==> src/rtl/ps2_scan_receiver.sv <==
// PS/2 keyboard front end: synchronises and deserialises frames, buffers good bytes
// in a small FIFO and tracks make/break codes into a held scan code plus key state.
module ps2_scan_receiver #(
    parameter int unsigned FIFO_AW     = 3,
    parameter int unsigned TIMEOUT_CYC = 5000
) (
    input  logic       clk,
    input  logic       rst,
    input  logic       ps2_clk,
    input  logic       ps2_data,
    output logic [7:0] scan_code,
    output logic       key_down,
    output logic       key_valid,
    output logic       key_release,
    output logic       extended,
    output logic [7:0] key_count,
    output logic       frame_err,
    output logic       overflow
);
    localparam int unsigned DEPTH = 1 << FIFO_AW;
    localparam int unsigned TW    = $clog2(TIMEOUT_CYC + 1);
    localparam logic [0:0]  ST_MAKE  = 1'b0;
    localparam logic [0:0]  ST_BREAK = 1'b1;

    // Synchronisers; reset to the idle-high line level
    logic       c1_q, c2_q, c3_q, d1_q, d2_q;
    logic       fall_c;
    logic [10:0] shift_q, shift_d, frame_c;
    logic [3:0]  cnt_q, cnt_d;
    logic [TW-1:0] tmr_q, tmr_d;
    logic       push_q, push_d, ferr_q, ferr_d;
    logic [7:0] pdata_q, pdata_d;

    assign fall_c  = c3_q & ~c2_q;
    assign frame_c = {d2_q, shift_q[10:1]};

    // Frame deserialiser, checker and mid-frame timeout
    always_comb begin
        shift_d = shift_q;
        cnt_d   = cnt_q;
        tmr_d   = '0;
        push_d  = 1'b0;
        ferr_d  = 1'b0;
        pdata_d = pdata_q;
        if (fall_c) begin
            shift_d = frame_c;
            if (cnt_q == 4'd10) begin
                cnt_d = 4'd0;
                if (!frame_c[0] && frame_c[10] && (^frame_c[9:1])) begin
                    push_d  = 1'b1;
                    pdata_d = frame_c[8:1];
                end else begin
                    ferr_d = 1'b1;
                end
            end else begin
                cnt_d = cnt_q + 4'd1;
            end
        end else if (cnt_q != 4'd0) begin
            if (tmr_q == TW'(TIMEOUT_CYC - 1)) begin
                cnt_d = 4'd0;
            end else begin
                tmr_d = tmr_q + TW'(1);
            end
        end
    end

    always_ff @(posedge clk or posedge rst) begin
        if (rst) begin
            c1_q <= 1'b1; c2_q <= 1'b1; c3_q <= 1'b1;
            d1_q <= 1'b1; d2_q <= 1'b1;
            shift_q <= '0; cnt_q <= '0; tmr_q <= '0;
            push_q <= 1'b0; ferr_q <= 1'b0; pdata_q <= '0;
        end else begin
            c1_q <= ps2_clk; c2_q <= c1_q; c3_q <= c2_q;
            d1_q <= ps2_data; d2_q <= d1_q;
            shift_q <= shift_d; cnt_q <= cnt_d; tmr_q <= tmr_d;
            push_q <= push_d; ferr_q <= ferr_d; pdata_q <= pdata_d;
        end
    end

    // Byte FIFO; extra pointer bit separates full from empty
    logic [7:0]       mem_q [DEPTH];
    logic [FIFO_AW:0] wr_q, rd_q;
    logic             empty_c, full_c, pop_c, wr_en_c, ovf_q;
    logic [7:0]       byte_q;
    logic             byte_vld_q;

    assign empty_c = (wr_q == rd_q);
    assign full_c  = (wr_q[FIFO_AW] != rd_q[FIFO_AW]) &&
                     (wr_q[FIFO_AW-1:0] == rd_q[FIFO_AW-1:0]);
    assign pop_c   = !empty_c;
    assign wr_en_c = push_q && (!full_c || pop_c);

    always_ff @(posedge clk) begin
        if (wr_en_c) mem_q[wr_q[FIFO_AW-1:0]] <= pdata_q;
    end

    always_ff @(posedge clk or posedge rst) begin
        if (rst) begin
            wr_q <= '0; rd_q <= '0; ovf_q <= 1'b0;
            byte_q <= '0; byte_vld_q <= 1'b0;
        end else begin
            if (wr_en_c) wr_q <= wr_q + (FIFO_AW+1)'(1);
            if (pop_c)   rd_q <= rd_q + (FIFO_AW+1)'(1);
            if (push_q && full_c && !pop_c) ovf_q <= 1'b1;
            byte_vld_q <= pop_c;
            if (pop_c) byte_q <= mem_q[rd_q[FIFO_AW-1:0]];
        end
    end

    // Make/break tracker
    logic [0:0] state_q, state_d;
    logic [7:0] scan_q, scan_d, count_q, count_d;
    logic       down_q, down_d, ext_q, ext_d, extp_q, extp_d;
    logic       kv_q, kv_d, rel_q, rel_d;

    always_comb begin
        state_d = state_q;
        scan_d  = scan_q;
        count_d = count_q;
        down_d  = down_q;
        ext_d   = ext_q;
        extp_d  = extp_q;
        kv_d    = 1'b0;
        rel_d   = 1'b0;
        if (byte_vld_q) begin
            case (state_q)
                ST_MAKE: begin
                    if (byte_q == 8'hE0) begin
                        extp_d = 1'b1;
                    end else if (byte_q == 8'hF0) begin
                        state_d = ST_BREAK;
                    end else if (!(byte_q == scan_q && down_q)) begin
                        scan_d  = byte_q;
                        ext_d   = extp_q;
                        down_d  = 1'b1;
                        kv_d    = 1'b1;
                        count_d = count_q + 8'd1;
                        extp_d  = 1'b0;
                    end
                end
                default: begin
                    if (byte_q == 8'hE0) begin
                        extp_d = 1'b1;
                    end else begin
                        if (byte_q == scan_q) begin
                            down_d = 1'b0;
                            rel_d  = 1'b1;
                        end
                        state_d = ST_MAKE;
                        extp_d  = 1'b0;
                    end
                end
            endcase
        end
    end

    always_ff @(posedge clk or posedge rst) begin
        if (rst) begin
            state_q <= ST_MAKE; scan_q <= '0; count_q <= '0;
            down_q <= 1'b0; ext_q <= 1'b0; extp_q <= 1'b0;
            kv_q <= 1'b0; rel_q <= 1'b0;
        end else begin
            state_q <= state_d; scan_q <= scan_d; count_q <= count_d;
            down_q <= down_d; ext_q <= ext_d; extp_q <= extp_d;
            kv_q <= kv_d; rel_q <= rel_d;
        end
    end

    assign scan_code   = scan_q;
    assign key_down    = down_q;
    assign key_valid   = kv_q;
    assign key_release = rel_q;
    assign extended    = ext_q;
    assign key_count   = count_q;
    assign frame_err   = ferr_q;
    assign overflow    = ovf_q;
endmodule

==> config.mk <==
export PLATFORM = ihp-sg13g2
export DESIGN_NAME = ps2_scan_receiver
export DESIGN_NICKNAME = d
export VERILOG_FILES = /design/src/rtl/ps2_scan_receiver.sv
export SDC_FILE = /design/constraint.sdc
export NUM_CORES = 1
export LEC_CHECK = 0
export BUFFER_PORTS_ARGS = -buffer_cell sg13g2_buf_2
export CORE_ASPECT_RATIO = 2
export CORE_MARGIN = 25
export CORE_UTILIZATION = 30
export CTS_CLUSTER_DIAMETER = 150
export DETAILED_ROUTE_END_ITERATION = 7
export PLACE_DENSITY = 0.55
export SETUP_SLACK_MARGIN = 0.05
export SLEW_MARGIN = 40
export SYNTH_ARGS = -nofsm -noshare
export SYNTH_HDL_FRONTEND = slang
export SYNTH_SLANG_ARGS = --single-unit
==> constraint.sdc <==
create_clock -name clk -period 1.8 [get_ports clk]
set_input_delay 0.18 -clock clk [delete_from_list [all_inputs] [get_ports clk]]
set_output_delay 0.18 -clock clk [all_outputs]
set_load 0.005 [all_outputs]
Word-level counts from Yosys, hierarchy flattened
Memories as Yosys holds them, arrays and structs flattened. A register that Yosys moved wholly into a read port is not among the register bits.
Cells that the tools add are included.
- mux-type cells: 38
- add/sub/neg operators: 5
- equality and inequality tests: 13
- reductions and logical operators: 21
- bitwise gates (word level): 6
- operators by type and width (cell ; number):
    two-way mux 13 bit ; 3
    two-way mux 1 bit ; 31
    == test 8 bit, second input constant ; 2
    two-way mux 4 bit ; 4
    adder 13 x 1 -> 13 bit, second input constant ; 1
    == test 13 bit, second input constant ; 1
    adder 4 x 1 -> 4 bit, second input constant ; 3
    AND reduction 5 bit ; 2
    XOR reduction 9 bit ; 1
    adder 8 x 1 -> 8 bit, second input constant ; 1
    == test 8 bit ; 1
    logical AND 1 bit ; 7
    inequality test 3 bit, second input constant ; 2
    AND reduction 3 bit ; 2
    inverter 1 bit ; 5
    == test 4 bit ; 1
    == test 4 bit, second input constant ; 1
    logical NOT 1 bit ; 4
    inequality test 2 bit, second input constant ; 2
    nonzero test 2 bit ; 2
    nonzero test 4 bit ; 1
    == test 3 bit ; 1
    inequality test 2 x 1 -> 1 bit, second input constant ; 1
    AND reduction 2 bit ; 1
    other kinds (3) ; 3
- bits of input ports: 4
- register bits after elaboration: 75
- memory bits (writable): 64
- word-level logic and storage cells: 107
- output and inout bits: 22
- memories kept: 1
- memories (memory ; words ; width ; rd ports ; clocked after memory_dff ; wr ports ; line ; RTL):
    mem_q ; 8 ; 8 ; 1 ; 1 ; 1 ; 82 ; logic [7:0] mem_q [DEPTH];

Longest topological paths before layout
Gate-level depths: netlist (run 1).
- depth after elaboration: 7
- mapped depth: 8
- gate-level depth less buffers: 5

Worst setup path after synthesis (run 1)
No wires, ideal clock.
- path type: flip-flop to flip-flop
- from: register byte_q[4] (read register of mem_q)
- to: register scan_q[7], in the netlist scan_code[7]
- arrival: 0.984 ns
- path buffers: 3
- cell stages (with the launch flop): 9
- data required time: 1.678 ns
- setup slack: 0.694 ns
- library setup time: 0.122 ns
- cell sequence: dfrbpq_1 buf_8 xor2_1 nor4_2 nand3_1 buf_4 nand2_2 buf_8 mux2_1
- word-level cells in the longest chain between the ends: 4
- elaborated cells between the ends (all ways): 8
- classes of those cells: eq/ne: 3; bitwise: 3; reduce/logical: 2
- RTL lines (element ; line ; RTL):
    start: declaration ; 85 ; logic [7:0] byte_q;
    == test 8 bit ; 133 ; end else if (!(byte_q == scan_q && down_q)) begin
    logical AND 1 bit ; 133 ;
    inverter 1 bit (no source line) ; - ;
    AND reduction 5 bit (no source line) * ; - ;
    end signal: assignment ; 164 ; state_q <= state_d; scan_q <= scan_d; count_q <= count_d;
    end: declaration ; 113 ; logic [7:0] scan_q, scan_d, count_q, count_d;
Mark *: on every way between the ends. The rest lies on a longest branch, timed or not.
A chain may end at the register's enable or synchronous reset.

Worst setup path in the final report (run 1)
- from: register byte_q[7] (read register of mem_q)
- to: register scan_q[6], in the netlist scan_code[6]
The elaborated chain is that of the path after synthesis.

==> flow_metrics.env, run 1 <==
export IMPL_global_routing_usage_summed_across_all_routing_layers_pct=4.159
export IMPL_postRouteWirelength_um=19000
export IMPL_drive_above_1_share_pct=13.13
export IMPL_antenna_left=0
export IMPL_boundaryPins=26
export IMPL_hold_viol=0
export IMPL_cts_max_path_buffers=3
export IMPL_dp_hpwl_um=14200
export IMPL_worst_path_clk_slew_ns=0.02
export IMPL_netlist_cell_type_count=33
export IMPL_grt_start_max_net_pins=17
export IMPL_critPathKind="reg2reg"
export IMPL_endpoint_kind="flop"
export IMPL_cellPowerDensity_nw_per_um2=856.2
export IMPL_metal2_length_um=12130
export IMPL_sequential_share_of_the_synthesized_area_pct=59.38
export IMPL_ctsResizeCount=0
export IMPL_worstPathCellList="nor2b_1 > nand4_1 > and2_1 > nand2_2 > buf_1 > mux2_2"
export IMPL_cap_viol_max_count=0
export IMPL_avgSynthCellArea_um2=23.88
export IMPL_setup_slack_ns=0.4001
export IMPL_postCtsSetupBuffers=0
export IMPL_first_pass_grt_wire_length_um=30070
export IMPL_finalPower_w=0.01271
export IMPL_wire_per_inst_um=29.00
export IMPL_synth_seq_cells=145
export IMPL_hold_path_class="in2async"
export IMPL_maximum_ir_drop_on_the_vdd_rail_uv=5805
export IMPL_finalSetupTns_ns=0
export IMPL_starting_density_of_the_core_pct=30.41
export IMPL_path_delay_family="simple AND/OR/NAND/NOR gates"
export IMPL_pre_cts_ws_ns=0.3795
export IMPL_rows=74
export IMPL_layout_min_cycle_time_ns=1.400
export IMPL_power_static_leakage_nw=1645
export IMPL_worst_path_max_fanout=6
export IMPL_drv_fanout=1
export IMPL_firstDrtPassIters=4
export IMPL_drc=0
export IMPL_fin_worst_hold_slack_ns=0.1463
export IMPL_tritoncts_buffer_count=49
export IMPL_crit_slowest_cell="sg13g2_nand4_1"
export IMPL_worst_endpoint_required_ns=1.97
export IMPL_die_h_um=332.4
export IMPL_clk_insertion_delay_late_ns=0.28
export IMPL_slew_headroom_pct=83.16
export IMPL_first_global_vias=4263
export IMPL_crit_arrival_ns=1.57
export IMPL_grt_antenna_before_repair=0
export IMPL_post_drt_via_cell_ratio=5.971
export IMPL_cp_start_kind="flop"
export IMPL_buffer_ports_inserted=24
export IMPL_metal3_length_um=6664
export IMPL_cts_hold_buf=2
export IMPL_cts_htree_levels=5
export IMPL_run_status="finished with violations"
export IMPL_slew_viol_final=0
export IMPL_antenna_cells_inserted=0
export IMPL_tapCellCount=0
export IMPL_synthToLayoutAreaGrowth_pct=24.10
export IMPL_clock_sinks=145
export IMPL_cts_root_buf="sg13g2_buf_16"
export IMPL_cts_tree="built"
export IMPL_delay_of_the_slowest_cell_on_the_worst_path_ns=0.28
export IMPL_max_freq_ghz=0.7143
export IMPL_dr_total_vias=3911
export IMPL_mappedNetlistArea_um2=11960
export IMPL_routability_cong=0.4987
export IMPL_grt_setup_unrepaired="false"
export IMPL_timing_critical_path_buf_inv=1
export IMPL_drt_first_iter_violations=150
export IMPL_violations="fanout limit"
export IMPL_timing_worst_slew_pin_value_ns=0.4224
export IMPL_nNetsFinal=646
export IMPL_globalRoute_totalOverflow=0
export IMPL_synthesis_instances=501
export IMPL_horizontal_die_dimension_um=191.2
export IMPL_final_setup_viol_count=0
export IMPL_core_area_um2=39340
export IMPL_metal4_wirelength_um=199
export IMPL_final_setup_skew_ns=0.008071
export IMPL_yosys_warnings=1
export IMPL_design_die_area_um2=63550
export IMPL_layout_worst_path_cycle_share_pct=77.77
[cells in the mapped netlist (all sizes together)]
| library cell | n | area (µm²) |
|---|---|---|
| nor4 | 6 | 108.9 |
| buf | 44 | 466.3 |
| nor2 | 29 | 210.5 |
| a21o | 3 | 38.10 |
| inv | 10 | 54.43 |
| dfrbpq | 145 | 7103 |
| nand2b | 2 | 18.14 |
| nand3 | 15 | 136.1 |
| mux4 | 16 | 609.6 |
| tiehi | 1 | 7.258 |
| nor3 | 5 | 52.62 |
| nand2 | 16 | 119.8 |
| tielo | 1 | 7.258 |
| nand4 | 9 | 97.98 |
| and4 | 2 | 29.03 |
| xnor2 | 31 | 450.0 |
| or2 | 1 | 9.072 |
| and2 | 5 | 45.36 |
| and3 | 4 | 50.80 |
| mux2 | 92 | 1671 |
| nor2b | 14 | 127.0 |
| nand3b | 2 | 25.40 |
| xor2 | 16 | 232.2 |
| o21ai | 10 | 90.72 |
| a21oi | 21 | 190.5 |
| a22oi | 1 | 10.85 |
[power by group]
| part | internal (W) | total (W) | switching [W] |
|---|---|---|---|
| Combinational | 0.00118 | 0.00207 | 0.000893 |
| Clock | 0.00396 | 0.00534 | 0.00138 |
| Sequential | 0.00498 | 0.00529 | 0.000308 |
| Total | 0.0101 | 0.0127 | 0.00258 |
[cell families (layout without fill, tap and decap cells)]
logic type                after synthesis  in the layout  synth area share, %
xor gates and xnor gates               47             47                5.703
buffers and inverters                  54            145                4.353
and+or+nand+nor                       110            110                8.615
other                                   2             65               0.1213
DFF                                   145            145                59.38
muxes                                 108            108                19.07
AOI/OAI and AO/OA                      35             35                2.760
[flip-flops by register name, summed over array words and instances, names as in the netlist, 4 cells and up]
name       cells
mem_q         64
pdata_q        8
scan_code      8
shift_q       10
tmr_q         13
byte_q         8
rd_q           4
key_count      8
cnt_q          4
wr_q           4
[worst paths after layout]
check,from,to,slack [ns],depth (start not counted)
worst min register to register,d1_q$_DFF_PP1_,d2_q$_DFF_PP1_,0.19,0
worst min-delay path,rst,rd_q[1]$_DFFE_PP0N_,0.15,2
worst max-delay path,byte_q[7]$_DFFE_PP0N_,scan_code[6]$_DFFE_PP0P_,0.40,6
min in group clk,d1_q$_DFF_PP1_,d2_q$_DFF_PP1_,0.19,0
max in group asynchronous,rst,tmr_q[10]$_DFF_PP0_,1.10,4
worst max register to register,byte_q[7]$_DFFE_PP0N_,scan_code[6]$_DFFE_PP0P_,0.40,6
[layout make-up]
cell class	instances	area (µm²)
clock buffers	49	2223
tie cells	65	471.7
fillers	2361	24490
flip-flops and latches	145	7103
clock inverters	15	81.65
multi-input cells	300	4324
inverters	10	56.25
repair buffers	71	586.1
[metal layers]
metal	track usage [%]	up-vias	part of all wire, %
Metal1	-	2097	-
Metal2	12.16	1786	64
Metal3	5.197	28	35
Metal4	0.01378	0	1.0
Metal5	0	-	0
[cells in the final DEF, fill, tap and decap left out, types with 3 or more instances in the layout]
master / n
sg13g2_dfrbpq_1: 145
sg13g2_a21oi_1: 21
sg13g2_mux2_1: 91
sg13g2_nand3_1: 15
sg13g2_mux4_1: 16
sg13g2_nor2_1: 29
sg13g2_buf_16: 49
sg13g2_inv_1: 24
sg13g2_buf_2: 29
sg13g2_nand2_1: 15
sg13g2_a21o_1: 3
sg13g2_tiehi: 64
sg13g2_nand4_1: 9
sg13g2_nor3_1: 4
sg13g2_xor2_1: 16
sg13g2_buf_1: 40
sg13g2_o21ai_1: 10
sg13g2_nor2b_1: 14
sg13g2_xnor2_1: 31
sg13g2_and2_1: 5
sg13g2_nor4_2: 4
sg13g2_and3_1: 4
[through the flow]
step / cells / cell area (µm²) / util (%)
4_1_cts: 655 / 14850 / 37.74
2_1_floorplan: 564 / 12420 / -
3_3_place_gp: 589 / 12510 / 31.80
3_5_place_dp: 589 / 12510 / 31.80
5_1_grt: 655 / 14850 / 37.74
6_report: 655 / 14850 / 37.74
(Power assumes the default switching activity.)
==> inputs of run 2 (changes only) <==
clock period = 1.18 ns   (was 1.8 ns; I/O delays follow)
==> flow_metrics.env, run 2 (synthesis gave the netlist of run 1 again) <==
export IMPL_most_frequent_cells_in_the_layout="131 x sg13g2_dfrbpq_1, 91 x sg13g2_mux2_1, 70 x sg13g2_buf_1"
export IMPL_cts_htree_levels=5
export IMPL_slew_headroom_pct=90.72
export IMPL_rows=74
export IMPL_globalRoute_totalOverflow=0
export IMPL_worst_path_clk_slew_ns=0.02
export IMPL_synthToLayoutAreaGrowth_pct=29.14
export IMPL_cellPowerDensity_nw_per_um2=1307
export IMPL_p_int_w=0.01601
export IMPL_buffer_ports_inserted=24
export IMPL_endpoint_kind="flop"
export IMPL_pre_cts_ws_ns=0.009707
export IMPL_max_freq_ghz=0.8793
export IMPL_path_delay_family="simple AND/OR/NAND/NOR gates"
export IMPL_share_clk_of_total_power_pct=40.4
export IMPL_cts_tree="built"
export IMPL_dp_hpwl_um=14510
export IMPL_worst_path_max_fanout=5
export IMPL_worstPathCellList="xor2_1 > nor4_2 > nand3_1 > nand2_2 > buf_1 > mux2_1"
export IMPL_first_global_vias=4463
export IMPL_die_h_um=332.4
export IMPL_power_static_leakage_nw=1616
export IMPL_boundaryPins=26
export IMPL_horizontal_die_dimension_um=191.2
export IMPL_firstDrtPassIters=4
export IMPL_crit_arrival_ns=1.30
export IMPL_clk_insertion_delay_late_ns=0.28
export IMPL_finalPower_w=0.02020
export IMPL_drc=0
export IMPL_worst_r2r_cell_count=6
export IMPL_rr_endpoint="scan_code[7]$_DFFE_PP0P_"
export IMPL_core_area_um2=39340
export IMPL_grt_setup_unrepaired="true"
export IMPL_postRouteWirelength_um=19560
export IMPL_layout_min_cycle_time_ns=1.137
export IMPL_drt_first_iter_violations=166
export IMPL_final_fill_count=2336
export IMPL_post_drt_via_cell_ratio=5.806
export IMPL_cts_root_buf="sg13g2_buf_16"
export IMPL_grt_start_max_net_pins=17
export IMPL_timing_worst_slew_pin_value_ns=0.2327
export IMPL_violations="fanout limit"
export IMPL_cp_start_kind="flop"
export IMPL_crit_slowest_cell="sg13g2_dfrbpq_2"
export IMPL_cts_max_path_buffers=3
export IMPL_timing_rr_start="scan_code[1]$_DFFE_PP0P_"
export IMPL_seqPwrFrac_pct=39.6
export IMPL_run_status="finished with violations"
export IMPL_grt_antenna_before_repair=0
export IMPL_first_pass_grt_wire_length_um=30900
export IMPL_drv_fanout=1
export IMPL_drive_above_1_share_pct=18.39
export IMPL_antenna_left=0
export IMPL_slew_viol_final=0
export IMPL_maximum_ir_drop_on_the_vdd_rail_uv=10640
export IMPL_antenna_cells_inserted=0
export IMPL_clock_sinks=145
export IMPL_design_die_area_um2=63550
export IMPL_nNetsFinal=698
export IMPL_tritoncts_buffer_count=49
export IMPL_setup_slack_ns=0.04269
export IMPL_starting_density_of_the_core_pct=30.41
export IMPL_routability_cong=0.4971
export IMPL_sw_frac_of_total_pct=20.71
export IMPL_final_setup_viol_count=0
export IMPL_worst_endpoint_required_ns=1.34
export IMPL_timing_critical_path_buf_inv=1
export IMPL_delay_of_the_slowest_cell_on_the_worst_path_ns=0.18
export IMPL_most_frequent_standard_cell_in_the_layout_excluding_fill_and_tap_cells="sg13g2_dfrbpq_1"
export IMPL_cap_viol_max_count=0
export IMPL_dr_total_vias=4105
export IMPL_hold_path_class="in2async"
export IMPL_hold_viol=0
export IMPL_largest_register_ffs=64
export IMPL_combinationalPowerShare_pct=20.0
export IMPL_tapCellCount=0
export IMPL_layout_worst_path_cycle_share_pct=96.38
export IMPL_switch_pwr_w=0.004183
export IMPL_critPathKind="reg2reg"
export IMPL_global_routing_usage_summed_across_all_routing_layers_pct=4.268
export IMPL_wire_per_inst_um=27.67
export IMPL_r2r_slack_ns=0.04
export IMPL_final_setup_skew_ns=0.003565
[run 2: layout make-up]
cell class	instances	area [µm²]	share of cell area (%)
multi-input combinational	300	4375	28.32
sequential	145	7129	46.15
timing repair buffer	123	1112	7.200
tie	65	471.7	3.054
clock buffer	49	2223	14.39
clock inverter	15	81.65	0.5285
inverter	10	56.25	0.3641
[run 2: layer usage]
metal	vias up	GRT usage [%]	wire length (µm)
Metal1	2205	-	-
Metal4	0	0.01378	144
Metal3	24	5.312	6727
Metal5	-	0	0
Metal2	1876	12.50	12690
[run 2: tightest hold or removal path: cells and delay by family]
kind	cells	cell delay [ns]
buf+inv	3	0.23
[run 2: worst max path at each step]
stage / to / from / depth (start not counted) / slack, ns
floorplan: scan_code[7]$_DFFE_PP0P_ / byte_q[4]$_DFFE_PP0N_ / 8 / 0.07
global placement: byte_q[7]$_DFFE_PP0N_ / rd_q[0]$_DFFE_PP0N_ / 5 / 0.03
detailed placement: key_count[4]$_DFFE_PP0P_ / byte_q[1]$_DFFE_PP0N_ / 6 / 0.01
CTS: pdata_q[0]$_DFFE_PP0P_ / shift_q[8]$_DFFE_PP0P_ / 6 / 0.04
global route: scan_code[2]$_DFFE_PP0P_ / scan_code[1]$_DFFE_PP0P_ / 6 / -0.03
finish: scan_code[7]$_DFFE_PP0P_ / scan_code[1]$_DFFE_PP0P_ / 6 / 0.04
[run 2: power groups by stage]
stage	clock, W	combinational, W	sequential, W
floorplan	0	0.00294	0.00792
global placement	0	0.00363	0.00800
detailed placement	0	0.00369	0.00803
CTS	0.00825	0.00386	0.00799
global route	0.00852	0.00438	0.00807
finish	0.00815	0.00404	0.00800
[run 2: per-stage QoR]
| stage | TNS (ns) | cell area (µm²) | utilization [%] | std cells | hold WS (ns) |
|---|---|---|---|---|---|
| 2_1_floorplan | 0 | 12420 | - | 564 | 0.1688 |
| 3_3_place_gp | 0 | 12880 | 32.73 | 622 | 0.1872 |
| 3_5_place_dp | 0 | 12880 | 32.73 | 622 | 0.1907 |
| 4_1_cts | 0 | 15280 | 38.83 | 695 | 0.1849 |
| 5_1_grt | -0.2420 | 15450 | 39.27 | 707 | 0.1891 |
| 6_report | 0 | 15450 | 39.27 | 707 | 0.1771 |
[run 2: what timing repair did]
action / in CTS / in global routing
hold buffers: 2 / 0
cloned: 0 / 0
hold endpoints to repair: 2 / 0
pin swaps: 8 / 20
setup buffers: 7 / 14
resized for setup: 6 / 21
endpoints found under the setup margin: 17 / 36
==> inputs of run 3 (changes only) <==
ABC_AREA = 1   (was default)
BUFFER_PORTS_ARGS = default   (was -buffer_cell sg13g2_buf_2)
DONT_BUFFER_PORTS = 1   (was default)
==> flow_metrics.env, run 3 <==
export IMPL_synthesis_instances=680
export IMPL_maximum_ir_drop_on_the_vdd_rail_uv=17460
export IMPL_worst_path_clk_slew_ns=0.03
export IMPL_drive_above_1_share_pct=14.09
export IMPL_tritoncts_buffer_count=49
export IMPL_crit_arrival_ns=1.43
export IMPL_hold_path_class="in2reg"
export IMPL_critPathKind="reg2reg"
export IMPL_numPlacedInstances=811
export IMPL_combinationalPowerShare_pct=18.8
export IMPL_area_of_combinational_cells_with_multiple_inputs_um2=4235
export IMPL_dp_hpwl_um=15420
export IMPL_layout_worst_path_cycle_share_pct=99.69
export IMPL_final_setup_viol_count=0
export IMPL_grt_start_max_net_pins=17
export IMPL_starting_density_of_the_core_pct=30.51
export IMPL_netlist_cell_type_count=28
export IMPL_finalPower_w=0.01706
export IMPL_layout_min_cycle_time_ns=1.176
export IMPL_sequential_share_of_the_synthesized_area_pct=60.62
export IMPL_fraction_of_synthesized_cell_area_taken_by_the_top_area_cell_type_pct=60.62
export IMPL_buffer_ports_inserted=0
export IMPL_finalSetupTns_ns=0
export IMPL_synthToLayoutAreaGrowth_pct=25.64
export IMPL_postRouteWirelength_um=20750
export IMPL_rows=73
export IMPL_antenna_cells_inserted=0
export IMPL_power_static_leakage_nw=1554
export IMPL_final_fill_count=2459
export IMPL_synth_common_cells="145 x sg13g2_dfrbpq_1, 135 x sg13g2_nand2_1, 90 x sg13g2_o21ai_1"
export IMPL_share_clk_of_total_power_pct=34.1
export IMPL_routability_cong=0.4915
export IMPL_wire_per_inst_um=23.39
export IMPL_most_frequent_cells_in_the_layout="138 x sg13g2_dfrbpq_1, 115 x sg13g2_nand2_1, 90 x sg13g2_o21ai_1"
export IMPL_worst_endpoint_required_ns=1.43
export IMPL_p_int_w=0.01314
export IMPL_sw_frac_of_total_pct=22.95
export IMPL_cts_htree_levels=5
export IMPL_violations="fanout limit"
export IMPL_endpoint_kind="flop"
export IMPL_run_status="finished with violations"
export IMPL_sequential_cell_area_um2=7116
export IMPL_slew_viol_final=0
export IMPL_clock_sinks=145
export IMPL_globalRoute_totalOverflow=0
export IMPL_yosys_cell_count_top_type="sg13g2_dfrbpq_1"
export IMPL_max_freq_ghz=0.8501
export IMPL_switch_pwr_w=0.003916
export IMPL_drv_fanout=1
export IMPL_die_h_um=329.5
export IMPL_synthDominantAreaCellType="sg13g2_dfrbpq_1"
export IMPL_mappedNetlistArea_um2=11720
export IMPL_tapCellCount=0
export IMPL_boundaryPins=26
export IMPL_yosys_warnings=1
export IMPL_drt_first_iter_violations=211
export IMPL_timing_worst_slew_pin_value_ns=0.2389
export IMPL_hold_viol=0
export IMPL_cap_viol_max_count=0
export IMPL_metal3_length_um=7100
export IMPL_grt_antenna_before_repair=0
export IMPL_avgSynthCellArea_um2=17.23
export IMPL_first_pass_grt_wire_length_um=32210
export IMPL_final_cell_count_no_fill=887
export IMPL_metal4_wirelength_um=447
export IMPL_dr_total_vias=4907
export IMPL_antenna_left=0
export IMPL_most_frequent_standard_cell_in_the_layout_excluding_fill_and_tap_cells="sg13g2_dfrbpq_1"
export IMPL_cts_root_buf="sg13g2_buf_8"
export IMPL_slew_headroom_pct=90.47
export IMPL_cellPowerDensity_nw_per_um2=1159
export IMPL_drc=0
export IMPL_clk_insertion_delay_late_ns=0.37
export IMPL_post_drt_via_cell_ratio=5.532
export IMPL_synth_seq_cells=145
export IMPL_first_global_vias=4838
export IMPL_horizontal_die_dimension_um=189.7
export IMPL_final_setup_skew_ns=0.009220
export IMPL_worst_path_max_fanout=5
export IMPL_cts_max_path_buffers=3
export IMPL_firstDrtPassIters=4
export IMPL_seqPwrFrac_pct=47.0
export IMPL_fin_worst_hold_slack_ns=0.1549
export IMPL_global_routing_usage_summed_across_all_routing_layers_pct=4.550
export IMPL_core_area_um2=38410
export IMPL_netlist_top_cells_area="sg13g2_dfrbpq_1 61%, sg13g2_nand2_1 8.4%, sg13g2_o21ai_1 7.0%"
export IMPL_design_die_area_um2=62520
export IMPL_cts_tree="built"
export IMPL_nNetsFinal=878
export IMPL_grt_setup_unrepaired="true"
export IMPL_cp_start_kind="flop"
export IMPL_largest_register_ffs=64
export IMPL_synth_top_flop_cell="sg13g2_dfrbpq_1"
export IMPL_metal2_length_um=13200
-- run 3: changes by cell type after synthesis, moves of 9 or more --
cell,change
sg13g2_nand2b_1,+26
sg13g2_inv_1,+46
sg13g2_nor2b_1,-10
sg13g2_nor3_1,+16
sg13g2_o21ai_1,+80
sg13g2_nor2_1,+9
sg13g2_nand3_1,+27
sg13g2_buf_2,-10
sg13g2_nand2_1,+120
sg13g2_mux2_1,-83
sg13g2_mux4_1,-16
-- run 3: kinds of logic (layout without fill, tap and decap cells) --
family	after synthesis	count (layout)	share of synthesized area, %
AOI/OAI and AO/OA	126	126	10.02
buffers and inverters	84	228	4.398
muxes	8	8	1.239
other	2	65	0.1239
DFF	145	145	60.62
xor gates and xnor gates	34	34	4.212
and+or+nand+nor	281	281	19.39
-- run 3: cell type report --
type | count | share of cell area, %
inverters | 57 | 2.268
multi-input cells | 449 | 28.77
clock buffers | 49 | 10.22
tie cells | 65 | 3.204
flip-flops and latches | 145 | 48.34
repair buffers | 107 | 6.655
clock inverters | 15 | 0.5546
-- run 3: worst paths after layout --
| check | startpoint | end | slack, ns | cells after the start |
|---|---|---|---|---|
| max | byte_q[3]$_DFFE_PP0N_ | extended$_DFFE_PP0P_ | 0.004 | 7 |
| min | ps2_data | d1_q$_DFF_PP1_ | 0.15 | 2 |
| max reg2reg | byte_q[3]$_DFFE_PP0N_ | extended$_DFFE_PP0P_ | 0.004 | 7 |
| min reg2reg | c1_q$_DFF_PP1_ | c2_q$_DFF_PP1_ | 0.19 | 0 |
| max in group asynchronous | rst | byte_q[0]$_DFFE_PP0N_ | 0.41 | 4 |
| min in group asynchronous | rst | cnt_q[0]$_DFFE_PP0P_ | 0.35 | 2 |
-- run 3: worst max-delay path: stages (launching register included) --
cell and delay, ns:
sg13g2_dfrbpq_1 0.19, sg13g2_xnor2_1 0.13, sg13g2_nand2_1 0.11, sg13g2_nor3_2 0.11, sg13g2_nand3_1 0.13, sg13g2_nand2_2 0.08, sg13g2_buf_1 0.13, sg13g2_mux2_1 0.18
-- run 3: routing by layer --
| metal | track usage [%] | share of wire [%] | up-vias |
|---|---|---|---|
| Metal5 | 0 | 0 | - |
| Metal4 | 0 | 2.2 | 0 |
| Metal3 | 5.588 | 34 | 79 |
| Metal2 | 13.54 | 64 | 2132 |
| Metal1 | - | - | 2696 |
-- run 3: repair_timing --
| action | CTS | global route |
|---|---|---|
| hold endpoints to repair | 6 | 0 |
| endpoints found under the setup margin | 23 | 46 |
| setup buffers | 4 | 5 |
| pin swaps | 4 | 13 |
| hold buffers | 3 | 0 |
| gates resized for setup | 17 | 44 |
-- run 3: power by group through the flow --
stage	Clock (W)	Combinational, W	Sequential, W
2_1_floorplan	0	0.00187	0.00800
3_3_place_gp	0	0.00292	0.00805
3_5_place_dp	0	0.00293	0.00806
4_1_cts	0.00593	0.00304	0.00802
5_1_grt	0.00615	0.00358	0.00809
6_report	0.00582	0.00321	0.00803
-- run 3: through the flow --
stage | utilization [%] | setup slack, ns | area, µm²
detailed placement | 33.17 | -0.003466 | 12740
finish | 38.33 | 0.003656 | 14720
floorplan | - | 0.04661 | 12180
CTS | 37.76 | 0.03462 | 14500
global placement | 33.17 | -0.007793 | 12740
global route | 38.33 | -0.07552 | 14720
